--- src/rtl/pipe_stage_latch.sv ---
`default_nettype none
// +-----------------------------------------------------------------------+
// | pipe_stage_latch: generic valid/ready pipeline register stage with    |
// | optional 2-entry skid buffer, flush/NOP injection, perf counters.     |
// | Revision: 1.0                                                         |
// +-----------------------------------------------------------------------+
module pipe_stage_latch #(
  parameter int               WIDTH     = 64,
  parameter int               SKID      = 1,
  parameter logic [WIDTH-1:0] NOP_VALUE = {WIDTH{1'b0}},
  parameter int               CNT_W     = 16
) (
  input  logic             CLK,
  input  logic             RST,
  input  logic             in_valid,
  output logic             in_ready,
  input  logic [WIDTH-1:0] in_data,
  input  logic             flush,
  output logic             out_valid,
  input  logic             out_ready,
  output logic [WIDTH-1:0] out_data,
  output logic [1:0]       occupancy,
  output logic [CNT_W-1:0] stall_count,
  output logic [CNT_W-1:0] bubble_count
);

  localparam logic [1:0] ST_EMPTY = 2'd0;
  localparam logic [1:0] ST_ONE   = 2'd1;
  localparam logic [1:0] ST_TWO   = 2'd2;

  localparam logic [CNT_W-1:0] CNT_MAX = {CNT_W{1'b1}};
  localparam logic [CNT_W-1:0] CNT_ONE = CNT_W'(1);

  logic [1:0]       state_q, state_d;
  logic [WIDTH-1:0] main_q, main_d;
  logic [WIDTH-1:0] skid_q, skid_d;
  logic [CNT_W-1:0] stall_q, stall_d;
  logic [CNT_W-1:0] bubble_q, bubble_d;

  logic in_fire;
  logic out_fire;

  assign in_fire  = in_valid & in_ready;
  assign out_fire = out_valid & out_ready;

  // State register
  always_ff @(posedge CLK or posedge RST) begin
    if (RST) begin
      state_q  <= ST_EMPTY;
      main_q   <= NOP_VALUE;
      skid_q   <= NOP_VALUE;
      stall_q  <= '0;
      bubble_q <= '0;
    end else begin
      state_q  <= state_d;
      main_q   <= main_d;
      skid_q   <= skid_d;
      stall_q  <= stall_d;
      bubble_q <= bubble_d;
    end
  end

  // Next-state logic. With SKID=0, in_ready forces in_fire in ONE to
  // coincide with out_fire, so the TWO branch is never reached.
  always_comb begin
    state_d = state_q;
    main_d  = main_q;
    skid_d  = skid_q;
    if (flush) begin
      state_d = ST_EMPTY;
      main_d  = NOP_VALUE;
      skid_d  = NOP_VALUE;
    end else begin
      case (state_q)
        ST_EMPTY: begin
          if (in_fire) begin
            state_d = ST_ONE;
            main_d  = in_data;
          end
        end
        ST_ONE: begin
          if (in_fire && out_fire) begin
            main_d = in_data;
          end else if (in_fire) begin
            state_d = ST_TWO;
            skid_d  = in_data;
          end else if (out_fire) begin
            state_d = ST_EMPTY;
            main_d  = NOP_VALUE;
          end
        end
        ST_TWO: begin
          if (out_fire) begin
            state_d = ST_ONE;
            main_d  = skid_q;
            skid_d  = NOP_VALUE;
          end
        end
        default: begin
          state_d = ST_EMPTY;
          main_d  = NOP_VALUE;
          skid_d  = NOP_VALUE;
        end
      endcase
    end
  end

  // Saturating counters sample the pre-edge out_valid, so flush cycles count.
  always_comb begin
    stall_d  = stall_q;
    bubble_d = bubble_q;
    if (out_valid && !out_ready && (stall_q != CNT_MAX)) begin
      stall_d = stall_q + CNT_ONE;
    end
    if (!out_valid && out_ready && (bubble_q != CNT_MAX)) begin
      bubble_d = bubble_q + CNT_ONE;
    end
  end

  // Output decode
  always_comb begin
    out_valid = (state_q != ST_EMPTY);
    out_data  = main_q;
    case (state_q)
      ST_ONE:  occupancy = 2'd1;
      ST_TWO:  occupancy = 2'd2;
      default: occupancy = 2'd0;
    endcase
  end

  assign stall_count  = stall_q;
  assign bubble_count = bubble_q;

  generate
    if (SKID != 0) begin : g_skid
      logic in_ready_q;
      logic in_ready_d;

      // Registered ready breaks any combinational path from out_ready.
      always_comb begin
        in_ready_d = (state_d != ST_TWO);
      end

      always_ff @(posedge CLK or posedge RST) begin
        if (RST) begin
          in_ready_q <= 1'b1;
        end else begin
          in_ready_q <= in_ready_d;
        end
      end

      assign in_ready = in_ready_q;
    end else begin : g_no_skid
      assign in_ready = (state_q == ST_EMPTY) | out_ready;
    end
  endgenerate

endmodule
`default_nettype wire
--- config.mk ---
export PLATFORM = ihp-sg13g2
export DESIGN_NAME = pipe_stage_latch
export DESIGN_NICKNAME = d
export VERILOG_FILES = /design/src/rtl/pipe_stage_latch.sv
export SDC_FILE = /design/constraint.sdc
export NUM_CORES = 1
export LEC_CHECK = 0
export CAP_MARGIN = 5
export CORE_AREA = 20 20 169 187
export DETAILED_ROUTE_END_ITERATION = 7
export DIE_AREA = 0 0 189 207
export DONT_BUFFER_PORTS = 1
export PLACE_DENSITY = 0.86
export SLEW_MARGIN = 25
export SYNTH_ARGS = -nofsm -noshare
export SYNTH_HDL_FRONTEND = slang
export SYNTH_SLANG_ARGS = --single-unit
--- constraint.sdc ---
create_clock -name CLK -period 3.1 [get_ports CLK]
set_input_delay 0.31 -clock CLK [delete_from_list [all_inputs] [get_ports CLK]]
set_output_delay 0.31 -clock CLK [all_outputs]
set_load 0.02 [all_outputs]
## Word-level counts from Yosys, hierarchy flattened

Cells that the tools add are included.

- Flip-flop bits (word level): 163
- Input port bits: 69
- Output and inout bits: 100
- Logic and storage cells: 51

- Add/sub/neg operators: 2
- Equal/unequal tests: 12
- Multiplexer cells: 18
- Bitwise operators: 2
- Reduce and logical (&&, ||, !) cells: 11

Operators with widths:

| kind | count |
|---|---|
| $mux W64 | 8 |
| $pmux W64 S3 | 2 |
| $add A16 B1 Y16 const B | 2 |
| $ne A16 B16 Y1 const B | 2 |
| $mux W2 | 6 |
| $ne A3 B3 Y1 const B | 4 |
| $ne A4 B4 Y1 const B | 2 |
| $reduce_and A4 Y1 | 2 |
| $pmux W2 S3 | 1 |
| $logic_and A1 B1 Y1 | 5 |
| $ne A2 B2 Y1 const B | 2 |
| $pmux W2 S2 | 1 |
| $and A1 B1 Y1 | 2 |
| $eq A2 B1 Y1 const B | 1 |
| $eq A2 B2 Y1 const B | 1 |
| $logic_not A1 Y1 | 2 |
| $logic_not A2 Y1 | 1 |
| $reduce_bool A2 Y1 | 1 |

## Depth between registers and ports, before layout

Gate-level depths: netlist of the first run.

- Depth in word-level cells: 8
- Gate-level depth with buffers: 7
- Mapped depth without buffers: 4

## Worst setup path before layout of the first run

OpenSTA, ideal clock, no wires.

- Path kind: input to register
- Start point: input out_ready
- End point: register main_q[34] (netlist: out_data[34])
- Setup time: 0.122 ns
- Data arrival time: 1.087 ns
- Data required time: 2.978 ns
- Slack: 1.891 ns
- Stages on the path: 7
- Buffers on the path: 3
- Cells stage by stage: buf_2 -> a21o_1 -> a21oi_1 -> o21ai_1 -> buf_2 -> buf_2 -> mux2_1

- Word-level cells in the longest chain between the ends: 5
- Elaborated cells on any way between the ends: 9
- Classes of those cells: 3 x eq/ne; 3 x mux; 1 x bitwise; 2 x reduce/logical

RTL lines:

| what | RTL line | source |
|---|---|---|
| from (decl) | 20 | `input logic out_ready,` |
| $and A1 B1 Y1 (*) | 44 | `assign out_fire = out_valid & out_ready;` |
| $logic_and A1 B1 Y1 | 82 | `if (in_fire && out_fire) begin` |
| $mux W64 | 82 |  |
| $pmux W64 S3 | 74 | `case (state_q)` |
| $mux W64 | 69 | `if (flush) begin` |
| to (signal assigned) | 56 | `main_q <= main_d;` |
| to (decl) | 35 | `logic [WIDTH-1:0] main_q, main_d;` |

Mark *: on every way between the ends. The rest lies on a longest branch, timed or not.
A chain may end at the register's enable or synchronous reset.

## Worst setup path in the final report of the first run

- Start point: register state_q[1]
- End point: register main_q[40] (netlist: out_data[40])

- Word-level cells in the longest chain between the ends: 6
- Elaborated cells on any way between the ends: 14
- Classes of those cells: 6 x eq/ne; 3 x mux; 1 x bitwise; 4 x reduce/logical

RTL lines:

| what | RTL line | source |
|---|---|---|
| from (decl) | 34 | `logic [1:0] state_q, state_d;` |
| from (signal assigned) | 55 | `state_q <= state_d;` |
| $reduce_bool A2 Y1 | 122 | `out_valid = (state_q != ST_EMPTY);` |
| $and A1 B1 Y1 | 44 |  |
| $logic_and A1 B1 Y1 | 82 |  |
| $mux W64 | 82 |  |
| $pmux W64 S3 | 74 |  |
| $mux W64 | 69 |  |

Several ways; a longest one is shown, not always the timed one.

==> out/qor.yml, run 1 <==
grt_overflow: 0
cts_buffer_depth: 3
hpwl_mm: 20.7
rsz0062_at_grt: "false"
fp.dieW_um: 189
yosys.cell_count.top_type: "dfrbpq_1"
worst_pin_slew_ns: 0.858
core-area_mm2: 0.0242
portBuffers: 0
nWellTaps: 0
clock_tree.root_cell: "buf_8"
yosysSeqAreaShare_pct: 59.7
cts_sinks: 163
startpoint_type: "flop"
yosys.cell_types.count: 29
ys_ff_latch: 163
crit_path_start: "state_q[1]"
tritoncts: "built"
final_max_slew_viol_count: 0
cp.arrival_ns: 2.16
outcome: "finished with violations"
grtUsageTotal_pct: 9.35
clock_skew_ns: 0.00760
wl_per_cell_um: 35.1
vias: 5352
ir_worst_vdd_v: 0.00416
cap_violations: 0
yosysTopAreaCellShare_pct: 59.7
crit_slowest_cell: "nor4_1"
layoutNonFillerInstCount: 776
crit_path_frequent_cell: "buf_1"
setup_tns_ns: 0
synth_area_leaders: "dfrbpq_1 60%, mux2_1 11%, o21ai_1 4.8%, a22oi_1 4.6%, and2_1 4.1%"
slew_headroom_pct: 65.8
r2r_start: "state_q[1]"
synth_common_cells: "163 x dfrbpq_1, 80 x mux2_1, 74 x inv_1, 71 x o21ai_1, 61 x and2_1"
final_area_mm2: 0.0151
netlist_area_mm2: 0.0134
critPathTopFamily: "buffers and inverters"
drt_iter0_drc: 341
syn_nets: 758
dpl_cell_area_mm2: 0.0136
die_y_um: 207
num_antenna_cells: 0
vias_per_cell: 6.90
dp_cells: 723
antenna_found_initial: 0
grt_pass1_vias: 5456
place_congestion: 0.553
power_density_mw_per_mm2: 390
cp-end-kind: "flop"
die_area_mm2: 0.0391
hold_path_class: "input pin to flop"
clkLatencyLatePin_ns: 0.37
max_stage_delay_ns: 0.69
synthToLayoutAreaGrowth_pct: 13.1
rows: 43
yosys_warnings: 1
syn_inst: 689
grt_max_degree: 19
max_freq_mhz: 518
finalSetupViolCount: 0
wirelength_mm: 27.2
path_cells: "inv_1 -> nor4_1 -> buf_1 -> buf_2 -> buf_1 -> a22oi_1 -> o21ai_1"
cp.buffers_inverters: 4
final_nets: 844
hold_slack_ns: 0.0240
timing.critical_path.fanout_max: 8
drv_fanout: 1
hold_viol_final: 0
ant_nets: 0
dominantRegCellSynth: "dfrbpq_1"
start_util_pct: 55.3
period_needed_ns: 1.93
criticalPathCategory: "flop to flop"
holdCritStartpoint: "flush"
numCtsBuffers: 49
cp.required_ns: 3.33
timing.final.crit_share_pct: 62.3
drive_gt1_share_pct: 7.35
grt_first_pass_wirelength_mm: 41.2
violations: "max-fanout violations"
cts.reportedPaths.clkPinSlew_ns: 0.03
p_leak_nw: 680
drc_errors: 0
syn_area_per_cell_um2: 19.4
htree_levels: 5
drt_pass1_iterations: 4
ioPinCount: 169
yosysTopAreaCell: "dfrbpq_1"
what timing repair did:
item / CTS / global route
endpoints found under the setup margin: 0 / 0
gates resized for setup: 0 / 0
hold buffers: 1 / 0
setup buffers: 0 / 0
hold endpoints to repair: 1 / 0
cells in the final DEF, fill, tap and decap left out, types with 4 or more instances in the layout:
cell type / instances
nor3_1: 7
nor2_1: 23
nor4_1: 4
xor2_1: 5
buf_8: 33
a22oi_1: 57
xnor2_1: 8
inv_1: 76
and2_1: 61
mux2_1: 80
nand4_1: 11
nor2b_1: 6
nand2_1: 24
buf_1: 79
buf_16: 16
nand3_1: 19
dfrbpq_1: 163
a21oi_1: 12
o21ai_1: 71
logic make-up after synthesis:
group | count (synthesis) | share of synthesized area [%]
AO/OA/AOI/OAI | 143 | 10.5
XOR/XNOR | 13 | 1.41
buffers and inverters | 120 | 5.80
flip-flops | 163 | 59.7
multiplexers | 81 | 11.0
AND/OR/NAND/NOR | 169 | 11.5
state kept, by name, indices dropped and copies added (netlist names):
register and flops:
skid_q 64, state_q 2, in_ready 1, bubble_count 16
stall_count 16, out_data 64
where the power goes:
part	switching, mW	internal, mW
sequential	0.231	3.11
clock	0.678	1.53
combinational	0.188	0.152
layer usage:
layer | up-vias | wire, µm | track usage (%)
Metal5 | - | 6 | 0
Metal4 | 2 | 780 | 0
Metal3 | 167 | 12100 | 14.6
Metal2 | 2507 | 14300 | 24.0
Metal1 | 2676 | - | -
worst paths after layout:
check	cells after the start	slack, ns	to
hold reg to reg	1	0.32	skid_q[7]
hold / removal	1	0.02	state_q[1]
setup reg to reg	7	1.17	out_data[40]
min in group asynchronous	2	0.28	skid_q[36]
max in group asynchronous	5	2.10	out_data[55]
setup / recovery	7	1.17	out_data[40]
cell type report:
class                           instances  area, µm²
Clock inverter                          3       16.3
Inverter                               74        405
Clock buffer                           49       1500
Sequential cell                       163       7990
Fill cell                            1109       9070
Timing Repair Buffer                   81        599
Multi-Input combinational cell        406       4610
worst register-to-register path, stage delays in order (launching register included):
cell,delay (ns)
dfrbpq_1,0.24
inv_1,0.09
nor4_1,0.69
buf_1,0.33
buf_2,0.15
buf_1,0.15
a22oi_1,0.10
o21ai_1,0.06
stage by stage:
step           worst slack, ns  utilization (%)  total power, mW
2_1_floorplan             1.17                -             3.58
3_3_place_gp              1.24             56.2             3.67
3_5_place_dp              1.20             56.2             3.70
4_1_cts                   1.18             62.5             5.92
5_1_grt                   1.00             62.5             6.06
6_report                  1.17             62.5             5.89
No activity file was read; power rests on OpenSTA's default activity.
==> inputs of run 2 (changes only) <==
Clock period 3.1 ns to 1.7 ns, I/O delays scaled along.
==> run 2 against run 1 <==
Routed wire length up 11%; global-route usage up 0.76 points; critical path type unchanged; final area up 8.1%; critical endpoint is now out_data[5]; clock-buffer cell count unchanged; sequential power up 83%; critical path depth unchanged; the flow still finishes with violations (max-fanout violations).
==> out/qor.yml, run 2 (synthesis gave the netlist of run 1 again) <==
total_power_mw: 10.9  # was 5.89 mW
vias: 5868  # was 5352
vias_per_cell: 6.90  # about the same
path_cells: "nand2b_1 -> nor4_1 -> buf_2 -> buf_1 -> buf_1 -> a22oi_1 -> o21ai_1"  # was inv_1 -> nor4_1 -> buf_1 -> buf_2 -> buf_1 -> a22oi_1 -> o21ai_1
final_cell_mix: "163 x dfrbpq_1, 80 x mux2_1, 76 x inv_1"  # was 163 x dfrbpq_1, 80 x mux2_1, 79 x buf_1
holdCritStartpoint: "out_ready"  # was flush
synthToLayoutAreaGrowth_pct: 22.2  # was 13.1%
hold_end: "stall_count[11]"  # was state_q[1]
grt_max_degree: 17  # was 19
rsz0062_at_grt: "false"  # unchanged
slew_headroom_pct: 84.0  # was 65.8%
hold_depth: 3  # was 1
fp.dieW_um: 189  # unchanged
worst_pin_slew_ns: 0.401  # was 0.858 ns
drc_errors: 0  # unchanged
regToRegEndpoint: "out_data[5]"  # was out_data[40]
startpoint_type: "flop"  # unchanged
grt_overflow: 0  # unchanged
drt_iter0_drc: 493  # was 341
setup_tns_ns: 0  # unchanged
hold_slack_ns: 0.0120  # was 0.0240 ns
cap_violations: 0  # unchanged
ir_worst_vdd_v: 0.00432  # was 0.00416 V
timing.critical_path.fanout_max: 7  # was 8
violations: "max-fanout violations"  # unchanged
wl_per_cell_um: 35.4  # was 35.1 µm
dr_wl_metal3_mm: 12.1  # about the same
criticalPathCategory: "flop to flop"  # unchanged
numCtsBuffers: 49  # unchanged
regArea_mm2: 0.00799  # unchanged
mostFrequentLayoutCell: "dfrbpq_1"  # unchanged
globalRoutemetal2Util_pct: 27.7  # was 24.0%
grtUsagemetal3_pct: 14.3  # was 14.6%
final_nets: 918  # was 844
drt_pass1_iterations: 4  # unchanged
ant_nets: 0  # unchanged
metal2Wirelength_mm: 16.7  # was 14.3 mm
wirelength_mm: 30.1  # was 27.2 mm
grt_use_metal4_pct: 0.232  # was 0%
hold_viol_final: 0  # unchanged
die_y_um: 207  # unchanged
period_needed_ns: 1.41  # was 1.93 ns
cp-end-kind: "flop"  # unchanged
num_antenna_cells: 0  # unchanged
core-area_mm2: 0.0242  # unchanged
cp.required_ns: 1.91  # was 3.33 ns
fill_cells: 990  # was 1109
grt_pass1_vias: 5783  # was 5456
crit_slowest_cell: "dfrbpq_1"  # was nor4_1
cts.reportedPaths.clkPinSlew_ns: 0.03  # about the same
portBuffers: 0  # unchanged
rows: 43  # unchanged
htree_levels: 5  # unchanged
grtUsageTotal_pct: 10.1  # was 9.35%
hold_path_class: "input pin to flop"  # unchanged
clock_skew_ns: 0.00819  # was 0.00760 ns
start_util_pct: 55.3  # unchanged
hpwl_mm: 20.5  # was 20.7 mm
finalSetupViolCount: 0  # unchanged
grt_busiest_layer: "Metal2"  # unchanged
grt_first_pass_wirelength_mm: 44.8  # was 41.2 mm
cts_buffer_depth: 3  # unchanged
clock_tree.root_cell: "buf_8"  # unchanged
wl_metal4_mm: 1.35  # was 780 µm
cts_sinks: 163  # unchanged
rrSetupSlack_ns: 0.29  # was 1.17 ns
p_leak_nw: 640  # was 680 nW
die_area_mm2: 0.0391  # unchanged
timing.final.crit_share_pct: 83.0  # was 62.3%
r2r_start: "in_ready"  # was state_q[1]
final_max_slew_viol_count: 0  # unchanged
rr_worst_depth: 7  # unchanged
crit_path_frequent_cell: "buf_1"  # unchanged
ctsResizeCount: 0  # unchanged
drv_fanout: 1  # unchanged
ioPinCount: 169  # unchanged
tritoncts: "built"  # unchanged
cp.arrival_ns: 1.62  # was 2.16 ns
clkLatencyLatePin_ns: 0.37  # about the same
power_density_mw_per_mm2: 669  # was 390 mW/mm²
multiInputGateArea_mm2: 0.00461  # unchanged
max_stage_delay_ns: 0.20  # was 0.69 ns
outcome: "finished with violations"  # unchanged
drive_gt1_share_pct: 8.71  # was 7.35%
place_congestion: 0.561  # was 0.553
antenna_found_initial: 0  # unchanged
max_freq_mhz: 709  # was 518 MHz
nWellTaps: 0  # unchanged
## run 2: changes by cell type in the layout (fill, tap and decap cells not counted), sizes merged
cell and change:
buf +11, dlygate4sd3 +63
## run 2: report_power, final
part | switching [mW] | total, mW | internal [mW]
Clock | 1.28 | 4.08 | 2.79
Sequential | 0.427 | 6.10 | 5.68
Combinational | 0.384 | 0.757 | 0.373
## run 2: repair_timing
action                                 4_1_cts  5_1_grt
endpoints found under the hold margin      114        5
hold buffers                                59        5
setup buffers                                0        0
## run 2: worst max path at each step
stage	from	endpoint	slack [ns]	cells past startpoint
2_1_floorplan	stall_count[6]	stall_count[12]	0.56	4
3_3_place_gp	bubble_count[0]	bubble_count[7]	0.40	5
3_5_place_dp	bubble_count[0]	bubble_count[14]	0.34	4
4_1_cts	state_q[0]	out_valid	0.29	4
5_1_grt	in_ready	out_data[5]	0.17	7
6_report	in_ready	out_data[5]	0.29	7
## run 2: layout make-up
class                   instances  area share (%)
inverters                      74            2.50
flip-flops and latches        163            48.9
clock buffers                  49            9.20
repair buffers                155            11.1
multi-input cells             406            28.2
clock inverters                 3          0.0999
## run 2: metrics by stage
stage / instance area [µm²] / setup WS [ns] / util, % / cells
finish: 16300 / 0.290 / 67.6 / 850
global placement: 13800 / 0.404 / 57.0 / 734
CTS: 16300 / 0.287 / 67.2 / 845
floorplan: 13400 / 0.558 / - / 689
global route: 16300 / 0.165 / 67.6 / 850
detailed placement: 13800 / 0.337 / 57.0 / 734
## run 2: critical path, delay by kind of cell, from the launching register on
| kind | cells | cell delay [ns] |
|---|---|---|
| buf+inv | 3 | 0.59 |
| compound gates | 2 | 0.19 |
| simple gates | 2 | 0.28 |
| flops | 1 | 0.20 |
## run 2: metal layers
metal,share of wire [%],vias up
Metal2,55,2795
Metal4,4.5,2
Metal1,-,2822
Metal3,40,249
Metal5,0.023,-
